**config.mk**
```make
export PLATFORM = ihp-sg13g2
export DESIGN_NAME = bsearch_param
export DESIGN_NICKNAME = d
export VERILOG_FILES = /design/src/rtl/bsearch_pkg.sv /design/src/rtl/bsearch_ctrl.sv /design/src/rtl/bsearch_param.sv
export SDC_FILE = /design/constraint.sdc
export NUM_CORES = 1
export LEC_CHECK = 0
export CAP_MARGIN = 5
export CORE_ASPECT_RATIO = 1.25
export CORE_MARGIN = 20
export CORE_UTILIZATION = 30
export DETAILED_ROUTE_END_ITERATION = 8
export DONT_BUFFER_PORTS = 1
export PLACE_DENSITY_LB_ADDON = 0.15
export RECOVER_POWER = 25
export SLEW_MARGIN = 10
export SYNTH_ARGS = -nofsm -noshare
export SYNTH_HDL_FRONTEND = slang
export SYNTH_HIERARCHICAL = 1
export SYNTH_SLANG_ARGS = --single-unit
export TNS_END_PERCENT = 50
```
**constraint.sdc**
```tcl
create_clock -name clk -period 1.3 [get_ports clk]
set_input_delay 0.065 -clock clk [delete_from_list [all_inputs] [get_ports clk]]
set_output_delay 0.065 -clock clk [all_outputs]
set_load 0.02 [all_outputs]
```
**src/rtl/bsearch_pkg.sv**
```systemverilog
// Shared types for the binary-search engine: the controller state encoding.
package bsearch_pkg;

   typedef enum logic [2:0] {
      S_IDLE = 3'd0,
      S_CALC = 3'd1,
      S_WAIT = 3'd2,
      S_CMP  = 3'd3,
      S_DONE = 3'd4
   } state_t;

endpackage

```
**src/rtl/bsearch_ctrl.sv**
```systemverilog
// Search sequencer: walks CALC -> WAIT -> CMP per probe and issues the
// init/probe/update strobes that the datapath in the parent acts on.
module bsearch_ctrl
   import bsearch_pkg::*;
(
   input  logic clk,
   input  logic reset,
   input  logic start,
   input  logic eq,
   input  logic mode,
   input  logic empty,
   output logic init,
   output logic probe,
   output logic update,
   output logic busy,
   output logic done
);

   state_t state_q, state_d;

   always_ff @(posedge clk) begin
      if (reset) state_q <= S_IDLE;
      else       state_q <= state_d;
   end

   always_comb begin
      state_d = state_q;
      case (state_q)
         S_IDLE: if (start) state_d = S_CALC;
         S_CALC: state_d = S_WAIT;
         S_WAIT: state_d = S_CMP;
         // An exact-mode hit ends the search even if the interval is still open
         S_CMP: begin
            if ((eq && !mode) || empty) state_d = S_DONE;
            else                        state_d = S_CALC;
         end
         S_DONE: if (!start) state_d = S_IDLE;
         default: state_d = S_IDLE;
      endcase
   end

   always_comb begin
      init   = (state_q == S_IDLE) && start;
      probe  = (state_q == S_CALC);
      update = (state_q == S_CMP);
      busy   = (state_q == S_CALC) || (state_q == S_WAIT) || (state_q == S_CMP);
      done   = (state_q == S_DONE);
   end

endmodule

```
**src/rtl/bsearch_param.sv**
```systemverilog
// Binary-search engine over an external sorted, 1-cycle-latency memory.
// Supports exact-match and lower-bound lookups on a half-open [lo, hi) interval.
module bsearch_param
   import bsearch_pkg::*;
#(
   parameter int DATA_W = 8,
   parameter int ADDR_W = 5
) (
   input  logic              clk,
   input  logic              reset,
   input  logic              start,
   input  logic [DATA_W-1:0] A,
   input  logic              lb_mode,
   output logic [ADDR_W-1:0] mem_addr,
   input  logic [DATA_W-1:0] mem_data,
   output logic              busy,
   output logic              done,
   output logic              found,
   output logic [ADDR_W:0]   loc
);

   localparam logic [ADDR_W:0] DEPTH = {1'b1, {ADDR_W{1'b0}}};

   logic [DATA_W-1:0] target_q, target_d;
   logic              mode_q, mode_d;
   logic [ADDR_W:0]   lo_q, lo_d, hi_q, hi_d, loc_q, loc_d;
   logic [ADDR_W-1:0] mid_q, mid_d;
   logic              found_q, found_d;

   logic              init, probe, update;
   logic              lt, eq, empty;
   logic [ADDR_W+1:0] mid_sum;
   logic [ADDR_W-1:0] mid_calc;
   logic [ADDR_W:0]   mid_ext, mid_inc, lo_upd, hi_upd;

   bsearch_ctrl u_ctrl (
      .clk    (clk),
      .reset  (reset),
      .start  (start),
      .eq     (eq),
      .mode   (mode_q),
      .empty  (empty),
      .init   (init),
      .probe  (probe),
      .update (update),
      .busy   (busy),
      .done   (done)
   );

   // Candidate interval after this compare; evaluated every cycle so the
   // controller can see the empty-interval condition without a strobe loop.
   always_comb begin
      mid_sum  = {2'b00, lo_q} + {2'b00, hi_q};
      mid_calc = ADDR_W'(mid_sum >> 1);
      mid_ext  = {1'b0, mid_q};
      mid_inc  = mid_ext + 1'b1;
      lt       = (mem_data < target_q);
      eq       = (mem_data == target_q);
      lo_upd   = lt ? mid_inc : lo_q;
      hi_upd   = lt ? hi_q : mid_ext;
      empty    = (lo_upd == hi_upd);
   end

   always_comb begin
      target_d = target_q;
      mode_d   = mode_q;
      lo_d     = lo_q;
      hi_d     = hi_q;
      mid_d    = mid_q;
      found_d  = found_q;
      loc_d    = loc_q;
      if (init) begin
         target_d = A;
         mode_d   = lb_mode;
         lo_d     = '0;
         hi_d     = DEPTH;
         found_d  = 1'b0;
      end
      if (probe) mid_d = mid_calc;
      if (update) begin
         if (eq && !mode_q) begin
            found_d = 1'b1;
            loc_d   = mid_ext;
         end else begin
            lo_d = lo_upd;
            hi_d = hi_upd;
            if (eq) found_d = 1'b1;
            if (empty) loc_d = lo_upd;
         end
      end
   end

   always_ff @(posedge clk) begin
      if (reset) begin
         lo_q    <= '0;
         hi_q    <= '0;
         mid_q   <= '0;
         found_q <= 1'b0;
         loc_q   <= '0;
      end else begin
         lo_q    <= lo_d;
         hi_q    <= hi_d;
         mid_q   <= mid_d;
         found_q <= found_d;
         loc_q   <= loc_d;
      end
   end

   always_ff @(posedge clk) begin
      target_q <= target_d;
      mode_q   <= mode_d;
   end

   assign mem_addr = mid_q;
   assign found    = found_q;
   assign loc      = loc_q;

endmodule

```
# == Word level (Yosys, flattened, before mapping) ==
# Cells that the tools add are included.
# word_totals
regBits,36
input_bits,20
# classes
addsub,2
n_lt_le_gt_ge,1
n_eq_ne,8
n_mux,18
reduce_logical,10
# op_table
op,n
6-bit two-way mux,10
3-bit one-hot mux with 5 select lines,1
3-bit two-way mux,3
8-bit equality test,1
8-bit < comparator,1
5-bit by 1-bit adder with 6-bit output (second input constant),1
6-bit adder,1
3-bit by 2-bit equality test with 1-bit output (second input constant),2
6-bit equality test,1
1-bit two-way mux,4
2-bit inequality test (second input constant),2
2-bit AND reduction,2
3-bit by 1-bit equality test with 1-bit output (second input constant),1
3-bit equality test (second input constant),1
3-bit logical NOT,1
1-bit logical OR,3
1-bit logical AND,2
2-bit nonzero test,1
1-bit logical NOT,1

# == Depth between registers and ports, before layout ==
# Gate-level depths: netlist (run 1).
# logic_depth
word_depth,6
mapped_depth,11
mapped_depth_nobuf,10

# == By module ==
# Netlist (run 1), hierarchy kept.
# by_module_without_submodules
mod,n_inst,cells_each,area_per_inst_um2,seq_area_each_um2
bsearch_param,1,266,4007.5,1616.6
bsearch_ctrl,1,24,339.3,147.0

# == Worst setup path after synthesis (run 1) ==
# No wires, ideal clock.
# synth_timing
kind,flip-flop to flip-flop
start,reg mid_q[3] (netlist: mem_addr[3])
end,reg u_ctrl.state_q[2]
setup_time_ns,0.120
t_arrival_ns,1.410
path_slack_ns,-0.230
stages_incl_launch_ff,12
cell_sequence,dfrbpq_1 -> buf_8 -> and4_2 -> xnor2_1 -> nand3b_1 -> a221oi_1 -> nand3_1 -> and2_1 -> nor3_1 -> inv_1 -> a21o_1 -> a21oi_2
# synth_via
elab_chain_len,6
word_cells_on_any_way,7
# synth_rtl
item,line_no,rtl
start: declaration,bsearch_param.sv:27,"logic [ADDR_W-1:0] mid_q, mid_d;"
start signal: assignment,bsearch_param.sv:103,mid_q <= mid_d;
5-bit by 1-bit adder with 6-bit output,bsearch_param.sv:56,mid_inc = mid_ext + 1'b1;
6-bit two-way mux,bsearch_param.sv:59,lo_upd = lt ? mid_inc : lo_q;
6-bit equality test *,bsearch_param.sv:61,empty = (lo_upd == hi_upd);
named net empty,bsearch_param.sv:31,"logic lt, eq, empty;"
1-bit logical OR *,bsearch_ctrl.sv:34,if ((eq && !mode) || empty) state_d = S_DONE;
3-bit two-way mux *,bsearch_ctrl.sv:34,
3-bit one-hot mux with 5 select lines *,bsearch_ctrl.sv:28,case (state_q)
end signal: assignment,bsearch_ctrl.sv:23,else state_q <= state_d;
end: declaration,bsearch_ctrl.sv:19,"state_t state_q, state_d;"
# Mark *: on every way through the listed nets, which the timed path passes. The rest lies on a longest branch.
# A chain may end at the register's enable or synchronous reset.

# == Worst setup path after layout (run 1) ==
# layout_timing
start,reg mid_q[2] (netlist: mem_addr[2])
end,reg loc_q[3] (netlist: loc[3])
# layout_via
elab_chain_len,5
word_cells_on_any_way,8
# layout_rtl
item,line_no,rtl
5-bit by 1-bit adder with 6-bit output,bsearch_param.sv:56,
6-bit two-way mux,bsearch_param.sv:59,
6-bit equality test,bsearch_param.sv:61,
2-bit nonzero test (no source line),-,
2-bit AND reduction (no source line),-,
end signal: assignment,bsearch_param.sv:105,loc_q <= loc_d;
end: declaration,bsearch_param.sv:26,"logic [ADDR_W:0] lo_q, lo_d, hi_q, hi_d, loc_q, loc_d;"
# Parallel ways exist; a longest one is shown, timed or not. The select of a mux whose other input is x is not followed.

==> results of run 1 <==
[layout make-up]
| cell class | instances | area [µm²] | share of cell area (%) |
|---|---|---|---|
| Multi-Input combinational cell | 222 | 2430 | 43.3 |
| Sequential cell | 36 | 1780 | 31.7 |
| Timing Repair Buffer | 102 | 882 | 15.7 |
| Tie cell | 36 | 261 | 4.65 |
| Clock buffer | 12 | 152 | 2.71 |
| Inverter | 16 | 88.9 | 1.58 |
| Clock inverter | 4 | 21.8 | 0.388 |
[cells in the mapped netlist, drive strengths merged]
cell type	n	area [µm²]
nor2	38	279
dfrbpq	36	1760
a21oi	24	229
nand2	20	145
xnor2	19	276
inv	16	87.1
o21ai	16	145
a22oi	14	152
buf	13	154
nand3	13	118
mux2	12	220
xor2	12	174
nor2b	10	94.3
nor3	9	81.6
nand2b	8	78.0
a21o	5	63.5
and2	4	36.3
nand4	4	43.5
a221oi	3	43.5
or2	3	30.8
and3	2	25.4
and4	2	30.8
nand3b	2	25.4
nor4	2	21.8
tiehi	2	14.5
dlygate4sd1	1	14.5
[layout by cell type (no fill, tap or decap), types with 2 or more instances in the layout]
master,n
buf_1,80
tiehi,36
nor2_1,30
dfrbpq_1,28
xnor2_1,19
inv_1,19
a21oi_1,19
nand2_1,17
o21ai_1,16
a22oi_1,14
nand3_1,13
xor2_1,12
buf_4,12
mux2_1,11
dlygate4sd3_1,11
buf_2,11
nor2b_1,8
nor2_2,8
dfrbpq_2,8
nand2b_1,6
nor3_1,5
a21o_1,5
a21oi_2,5
nand4_1,4
nor3_2,4
and2_1,3
a221oi_1,3
nand2_2,3
nor4_2,2
and4_2,2
nand3b_1,2
nor2b_2,2
and3_1,2
nand2b_2,2
or2_2,2
[state kept, by name, summed over array words and instances, names as in the netlist]
name	count
lo_q	6
found	1
loc	6
target_q	8
mem_addr	5
hi_q	6
u_ctrl/state_q	3
mode_q	1
[per-layer routing]
metal	track usage, %	share of wire [%]
Metal4	0	1.7
Metal3	7.89	41
Metal2	14.2	57
Metal5	0	0
[logic make-up after synthesis]
group / Yosys count / share of synthesized area [%]
other: 2 / 0.334
xor gates and xnor gates: 31 / 10.4
and+or+nand+nor: 117 / 23.2
muxes: 12 / 5.05
DFF: 36 / 40.6
buffers and inverters: 30 / 5.89
AOI/OAI and AO/OA: 62 / 14.6
[what timing repair did]
| item | 4_1_cts | 5_1_grt |
|---|---|---|
| resized for setup | 25 | 11 |
| setup buffers | 5 | 5 |
| endpoints found under the hold margin | 36 | 25 |
| pin swaps | 18 | 18 |
| endpoints found under the setup margin | 22 | 28 |
[worst min-delay path by stage]
| stage | slack, ps | to | cells past startpoint |
|---|---|---|---|
| after floorplan | 110 | u_ctrl/state_q[2]$_SDFFE_PP0P_ | 1 |
| after detailed placement | 130 | u_ctrl/state_q[2]$_SDFFE_PP0P_ | 1 |
| after global routing | -150 | u_ctrl/state_q[2]$_SDFFE_PP0P_ | 1 |
| final | -120 | loc[4]$_SDFFE_PP0P_ | 1 |
| after global placement | 130 | u_ctrl/state_q[2]$_SDFFE_PP0P_ | 1 |
| after CTS | -130 | u_ctrl/state_q[2]$_SDFFE_PP0P_ | 1 |
[worst register-to-register path, stage by stage (launching register included)]
cell      delay [ps]
dfrbpq_1         200
and4_2           110
buf_1             80
nor3_1           100
o21ai_1          100
a221oi_1         190
nand3_1          160
nand3_1           70
and4_2           200
buf_1             90
nor2_2            30
nor3_2            70
[power by group through the flow]
stage	clock, mW	combinational (mW)	sequential [mW]
CTS	0.607	0.701	1.73
detailed placement	0	0.637	1.74
finish	0.581	0.724	1.73
floorplan	0	0.442	1.73
global placement	0	0.631	1.74
global route	0.664	0.807	1.75
[per-stage QoR]
step / cells / area (µm²) / setup WS [ps] / utilization (%) / power (mW)
global placement: 391 / 5050 / -297 / 36.7 / 2.37
floorplan: 324 / 4600 / -136 / - / 2.17
global route: 428 / 5610 / -366 / 40.8 / 3.22
detailed placement: 391 / 5050 / -316 / 36.7 / 2.38
finish: 428 / 5610 / -235 / 40.8 / 3.04
CTS: 423 / 5530 / -224 / 40.2 / 3.04
==> results.tsv, run 1 <==
stage	metric	value	unit
outcome	status	finished with violations	
outcome	violated checks	negative hold slack, negative setup slack	
worst_setup_path	crit path DAT	1650	ps
clocking	clock sink count	36	
min_path	Hold WC Path Type	input port to flop	
detailed_routing	Metal2 WL	5420	µm
clocking	worst skew pair latency	240	ps
worst_setup_path	CP Launch Type	flop	
timing	Worst Max-Slew Pin Slew	224	ps
cells_and_area	diodes inserted	0	
die	Initial Utilization	31.6	%
worst_setup_path	worst flop-to-flop path endpoint	loc[3]$_SDFFE_PP0P_	
flow_run	Max-Cap Viols	0	
timing	max-fanout violation count	0	
power	Comb pwr share	23.8	%
timing	RSZ-0062 raised after global routing	true	
grt	final global-route overflow total	0	
die	Die ar.	25800	µm²
logic_synthesis	post-synthesis instance area	4350	µm²
timing	Final Hold Fails	25	
die	DIE WIDTH	148	µm
grt	initial antenna violation count	0	
worst_setup_path	CP max stage delay	200	ps
detailed_routing	Metal4 routed WL	157	µm
grt	Total Routing Usage GR	5.35	%
detailed_routing	Metal3 WL post-DR	3890	µm
detailed_routing	Via Count	2272	
die	row cnt	34	
cells_and_area	nets@finish	443	
placement	Port Buf Inserts	0	
die	Tap Count	0	
detailed_routing	initial DRC count	162	
timing	Max-slew headroom	91.1	%
power	VDD IR max	0.00520	V
worst_setup_path	beginning of the critical path	mem_addr[2]$_SDFFE_PP0P_	
grt	vias in the first global route	2382	
worst_setup_path	R2R depth	11	
detailed_routing	Final ANT Viol Nets	0	
grt	pin count of the biggest net entering global routing	27	
timing	Tmin final	1530	ps
worst_setup_path	CP cell instances	and4_2, buf_1, nor3_1, o21ai_1, a221oi_1, nand3_1, nand3_1, and4_2, buf_1, nor2_2, nor3_2	
clocking	H-Tree Depth	3	
worst_setup_path	R2R Setup Slk	-230	ps
logic_synthesis	cells after synthesis	290	
logic_synthesis	warnings from Yosys	4	
clocking	CTS tree	built	
timing	Slew Viols, Final	0	
logic_synthesis	library cells used by synthesis	36	
clocking	CTS buffer count	9	
logic_synthesis	register bit total from synthesis	36	
worst_setup_path	slowest cell on the critical path	dfrbpq_1	
timing	slack of the critical path	-235	ps
timing	Clock Skew	5.65	ps
placement	routability cong.	0.495	
grt	global-route wire length before repair	15200	µm
power	Psw	0.727	mW
clocking	clk buf depth	2	
power	Seq pwr share	57.1	%
timing	setup TNS	-2720	ps
worst_setup_path	Setup crit end	loc[3]$_SDFFE_PP0P_	
cells_and_area	Area growth, synth to finish	29.1	%
timing	Final Setup Violations	22	
power	Sw Ratio	23.9	%
detailed_routing	drt drc	0	
min_path	Hold Startpoint	reset	
worst_setup_path	Req. time, crit path	1410	ps
logic_synthesis	Syn Area/Cell	15.0	µm²
detailed_routing	vias per std cell	5.31	
timing	final worst-path cycle share	118	%
cells_and_area	fillers	919	
clocking	Clock transition at path regs	40	ps
detailed_routing	1st-pass router iterations	4	
cells_and_area	ratio of cells with drive above 1 in the final layout	15.0	%
detailed_routing	WL per Instance	22.1	µm
power	Power Dens Cells	541	nW/µm²
placement	DP HPWL	7310	µm
timing	WHS	-123	ps
worst_setup_path	reg2reg start	mem_addr[2]$_SDFFE_PP0P_	
worst_setup_path	Top delay family on crit path	simple AND/OR/NAND/NOR gates	
timing	f_max	0.652	GHz
die	Die H	175	µm
worst_setup_path	Crit Path Category	flop to flop	
worst_setup_path	Levels on crit path	11	
worst_setup_path	Critical path buffers and inverters	2	
die	IO Count	34	
logic_synthesis	Seq/Total Area, Yosys	40.6	%
clocking	Hold-fix buffers, CTS	11	
power	total internal power	2.31	mW
worst_setup_path	Critical Path End Type	flop	
power	Clk network pwr share	19.1	%
die	core area	13800	µm²
power	LEAKAGE	521	nW
detailed_routing	WL final	9470	µm
worst_setup_path	CP Max Fanout	4	
clocking	Root Driver	buf_4	
(Power assumes the default switching activity.)
==> run 2: changes to the inputs <==
- clock period: 1.3 -> 1.42 ns (I/O delays scaled with it)
==> run 2 against run 1 <==
Compared with the run above:
- the flow still finishes with violations (negative hold slack, negative setup slack)
- utilization is essentially flat
- wire length shrank 0.69%
- via count shrank 1.0%
- register-to-register slack gained 40 ps
- sequential cell count is the same
- design area is essentially flat
- power shrank 8.8%
- non-clock buffer count shrank 5
- clock power shrank 10%
- global-route usage shrank 0.11 points
- largest power group unchanged
- worst setup slack gained 43 ps
- critical endpoint unchanged
==> results.tsv, run 2 (synthesis results as in run 1) <==
stage	metric	value	unit	change
grt	initial antenna violation count	0		unchanged
cells_and_area	ratio of cells with drive above 1 in the final layout	15.8	%	+0.89 points
cells_and_area	most frequent cells in the layout	73 x buf_1, 36 x tiehi, 29 x nor2_1, 29 x dfrbpq_1, 20 x inv_1		
worst_setup_path	crit path DAT	1720	ps	+70 ps
die	Die H	175	µm	unchanged
cells_and_area	diodes inserted	0		unchanged
cells_and_area	Largest Register	target_q		
timing	Final Setup Violations	10		-55%
min_path	Hold Path End	u_ctrl/state_q[2]$_SDFFE_PP0P_		
clocking	Clock transition at path regs	40	ps	about the same
clocking	clk buf depth	2		unchanged
min_path	Hold WC Path Type	input port to flop		
detailed_routing	1st-pass router iterations	4		unchanged
power	Psw	0.651	mW	-10%
worst_setup_path	Top delay family on crit path	simple AND/OR/NAND/NOR gates		
flow_run	Max-Cap Viols	0		unchanged
worst_setup_path	Req. time, crit path	1530	ps	+120 ps
clocking	worst skew pair latency	230	ps	about the same
placement	Port Buf Inserts	0		unchanged
clocking	CTS tree	built		
cells_and_area	multi-input logic area	2450	µm²	+0.67%
detailed_routing	vias per std cell	5.32		+0.16%
placement	routability cong.	0.498		+0.59%
min_path	hold-critical path depth	1		unchanged
clocking	clock sink count	36		unchanged
cells_and_area	max reg flops	8		unchanged
die	DIE WIDTH	148	µm	unchanged
cells_and_area	register area	1780	µm²	-0.10%
timing	Max-slew headroom	88.2	%	-2.9 points
power	Clk network pwr share	18.9	%	-0.2 points
detailed_routing	Final ANT Viol Nets	0		unchanged
worst_setup_path	CP cell instances	and4_2, xnor2_1, nand3b_1, a221oi_1, nand3_1, nand3_1, and4_2, buf_1, nor2_2, nor3_2		
cells_and_area	Final Non-Filler Cells	423		-1.2%
power	Seq pwr share	57.4	%	+0.3 points
die	row cnt	34		unchanged
min_path	Hold Startpoint	reset		
die	core area	13800	µm²	unchanged
power	LEAKAGE	523	nW	+0.28%
power	Sw Ratio	23.5	%	-0.41 points
timing	max-fanout violation count	0		unchanged
detailed_routing	Via Count	2249		-1.0%
timing	final worst-path cycle share	113	%	-4.6 points
worst_setup_path	R2R Setup Slk	-190	ps	+40 ps
cells_and_area	commonest non-fill, non-tap cell in the layout	buf_1		
worst_setup_path	Critical Path End Type	flop		
detailed_routing	drt drc	0		unchanged
timing	Final Hold Fails	23		-8.0%
outcome	status	finished with violations		
worst_setup_path	CP Max Fanout	4		unchanged
timing	slack of the critical path	-191	ps	+43.2 ps
timing	Tmin final	1610	ps	+76.8 ps
timing	f_max	0.621	GHz	-4.8%
timing	RSZ-0062 raised after global routing	true		
clocking	CTS buffer count	9		unchanged
power	total internal power	2.12	mW	-8.3%
timing	Clock Skew	6.08	ps	+0.429 ps
die	Tap Count	0		unchanged
detailed_routing	initial DRC count	70		-57%
outcome	violated checks	negative hold slack, negative setup slack		
detailed_routing	WL per Instance	22.2	µm	+0.49%
power	Power Dens Cells	494	nW/µm²	-8.7%
detailed_routing	WL final	9400	µm	-0.69%
grt	Total Routing Usage GR	5.23	%	-0.11 points
placement	DP Worst Slack	-214	ps	+102 ps
placement	DP HPWL	7210	µm	-1.4%
power	VDD IR max	0.00660	V	+27%
grt	vias in the first global route	2395		+0.55%
die	Initial Utilization	31.6	%	unchanged
placement	Placed Cells	374		-4.3%
clocking	Hold-fix buffers, CTS	13		+2
worst_setup_path	Critical path buffers and inverters	1		-1
worst_setup_path	CP Launch Type	flop		
worst_setup_path	CP max stage delay	230	ps	+30 ps
worst_setup_path	reg2reg start	mem_addr[3]$_SDFFE_PP0P_		
worst_setup_path	slowest cell on the critical path	and4_2		
cells_and_area	nets@finish	438		-1.1%
grt	final global-route overflow total	0		unchanged
cells_and_area	Area growth, synth to finish	29.0	%	about the same
worst_setup_path	worst flop-to-flop path endpoint	loc[3]$_SDFFE_PP0P_		
clocking	Root Driver	buf_4		
grt	pin count of the biggest net entering global routing	27		unchanged
timing	Worst Max-Slew Pin Slew	296	ps	+72.5 ps
die	IO Count	34		unchanged
die	Die ar.	25800	µm²	unchanged
cells_and_area	fillers	920		+0.11%
timing	WHS	-117	ps	+6.01 ps
timing	Slew Viols, Final	0		unchanged
grt	global-route wire length before repair	14800	µm	-2.5%
worst_setup_path	Crit Path Category	flop to flop		
power	Comb pwr share	23.7	%	about the same
worst_setup_path	R2R depth	10		-1
clocking	H-Tree Depth	3		unchanged
==> run 2: per-layer routing <==
layer / global-route usage (%) / up-vias / wire length [µm]
Metal2: 13.9 / 983 / 5520
Metal3: 7.71 / 19 / 3800
Metal4: 0 / 0 / 87
Metal5: 0 / - / 0
Metal1: - / 1247 / -
==> run 2: layout make-up <==
type                    count  area share (%)
repair buffers             97            15.4
tie cells                  36            4.66
clock buffers              12            2.72
clock inverters             4           0.388
flip-flops and latches     36            31.7
multi-input cells         222            43.6
inverters                  16            1.55
==> run 2: worst reg2reg max path: cells and delay by family, from the launching register on <==
family                 cells  stage delay, ps
AO/OA/AOI/OAI              1             190
flip-flops                 1             200
AND/OR/NAND/NOR            7             920
XOR/XNOR                   1              90
buffers and inverters      1              90
==> run 2: repair_timing <==
| item | 4_1_cts | 5_1_grt |
|---|---|---|
| setup endpoints to repair | 21 | 24 |
| pin swaps | 22 | 25 |
| hold endpoints to repair | 36 | 23 |
| gates resized for setup | 12 | 29 |
| setup buffers | 13 | 8 |
==> run 2: worst max path at each step <==
stage / from / end / slack [ps] / depth (start not counted)
6_report: mem_addr[3]$_SDFFE_PP0P_ / loc[3]$_SDFFE_PP0P_ / -190 / 10
5_1_grt: target_q[6]$_DFFE_PP_ / u_ctrl/state_q[0]$_SDFFE_PP0P_ / -290 / 13
4_1_cts: mem_addr[2]$_SDFFE_PP0P_ / loc[0]$_SDFFE_PP0P_ / -140 / 9
3_5_place_dp: target_q[6]$_DFFE_PP_ / loc[0]$_SDFFE_PP0P_ / -210 / 10
3_3_place_gp: target_q[6]$_DFFE_PP_ / loc[0]$_SDFFE_PP0P_ / -190 / 10
2_1_floorplan: mem_addr[3]$_SDFFE_PP0P_ / loc[4]$_SDFFE_PP0P_ / -20 / 11
==> run 2: power groups by stage <==
stage               Combinational, mW  Sequential (mW)  Clock (mW)
floorplan                       0.405             1.59           0
global placement                0.564             1.60           0
detailed placement              0.572             1.60           0
CTS                             0.620             1.59       0.542
global route                    0.730             1.60       0.587
finish                          0.658             1.59       0.523
==> run 2: metrics by stage <==
step                      setup TNS (ps)  hold WS (ps)  total power, mW  utilization, %  area, µm²
final                              -1310          -117             2.77            40.8       5610
after floorplan                    -25.5           121             1.99               -       4600
after CTS                          -1480          -121             2.75            39.6       5450
after detailed placement           -2940           134             2.17            35.8       4920
after global routing               -3590          -145             2.92            40.8       5610
after global placement             -2440           134             2.16            35.8       4920
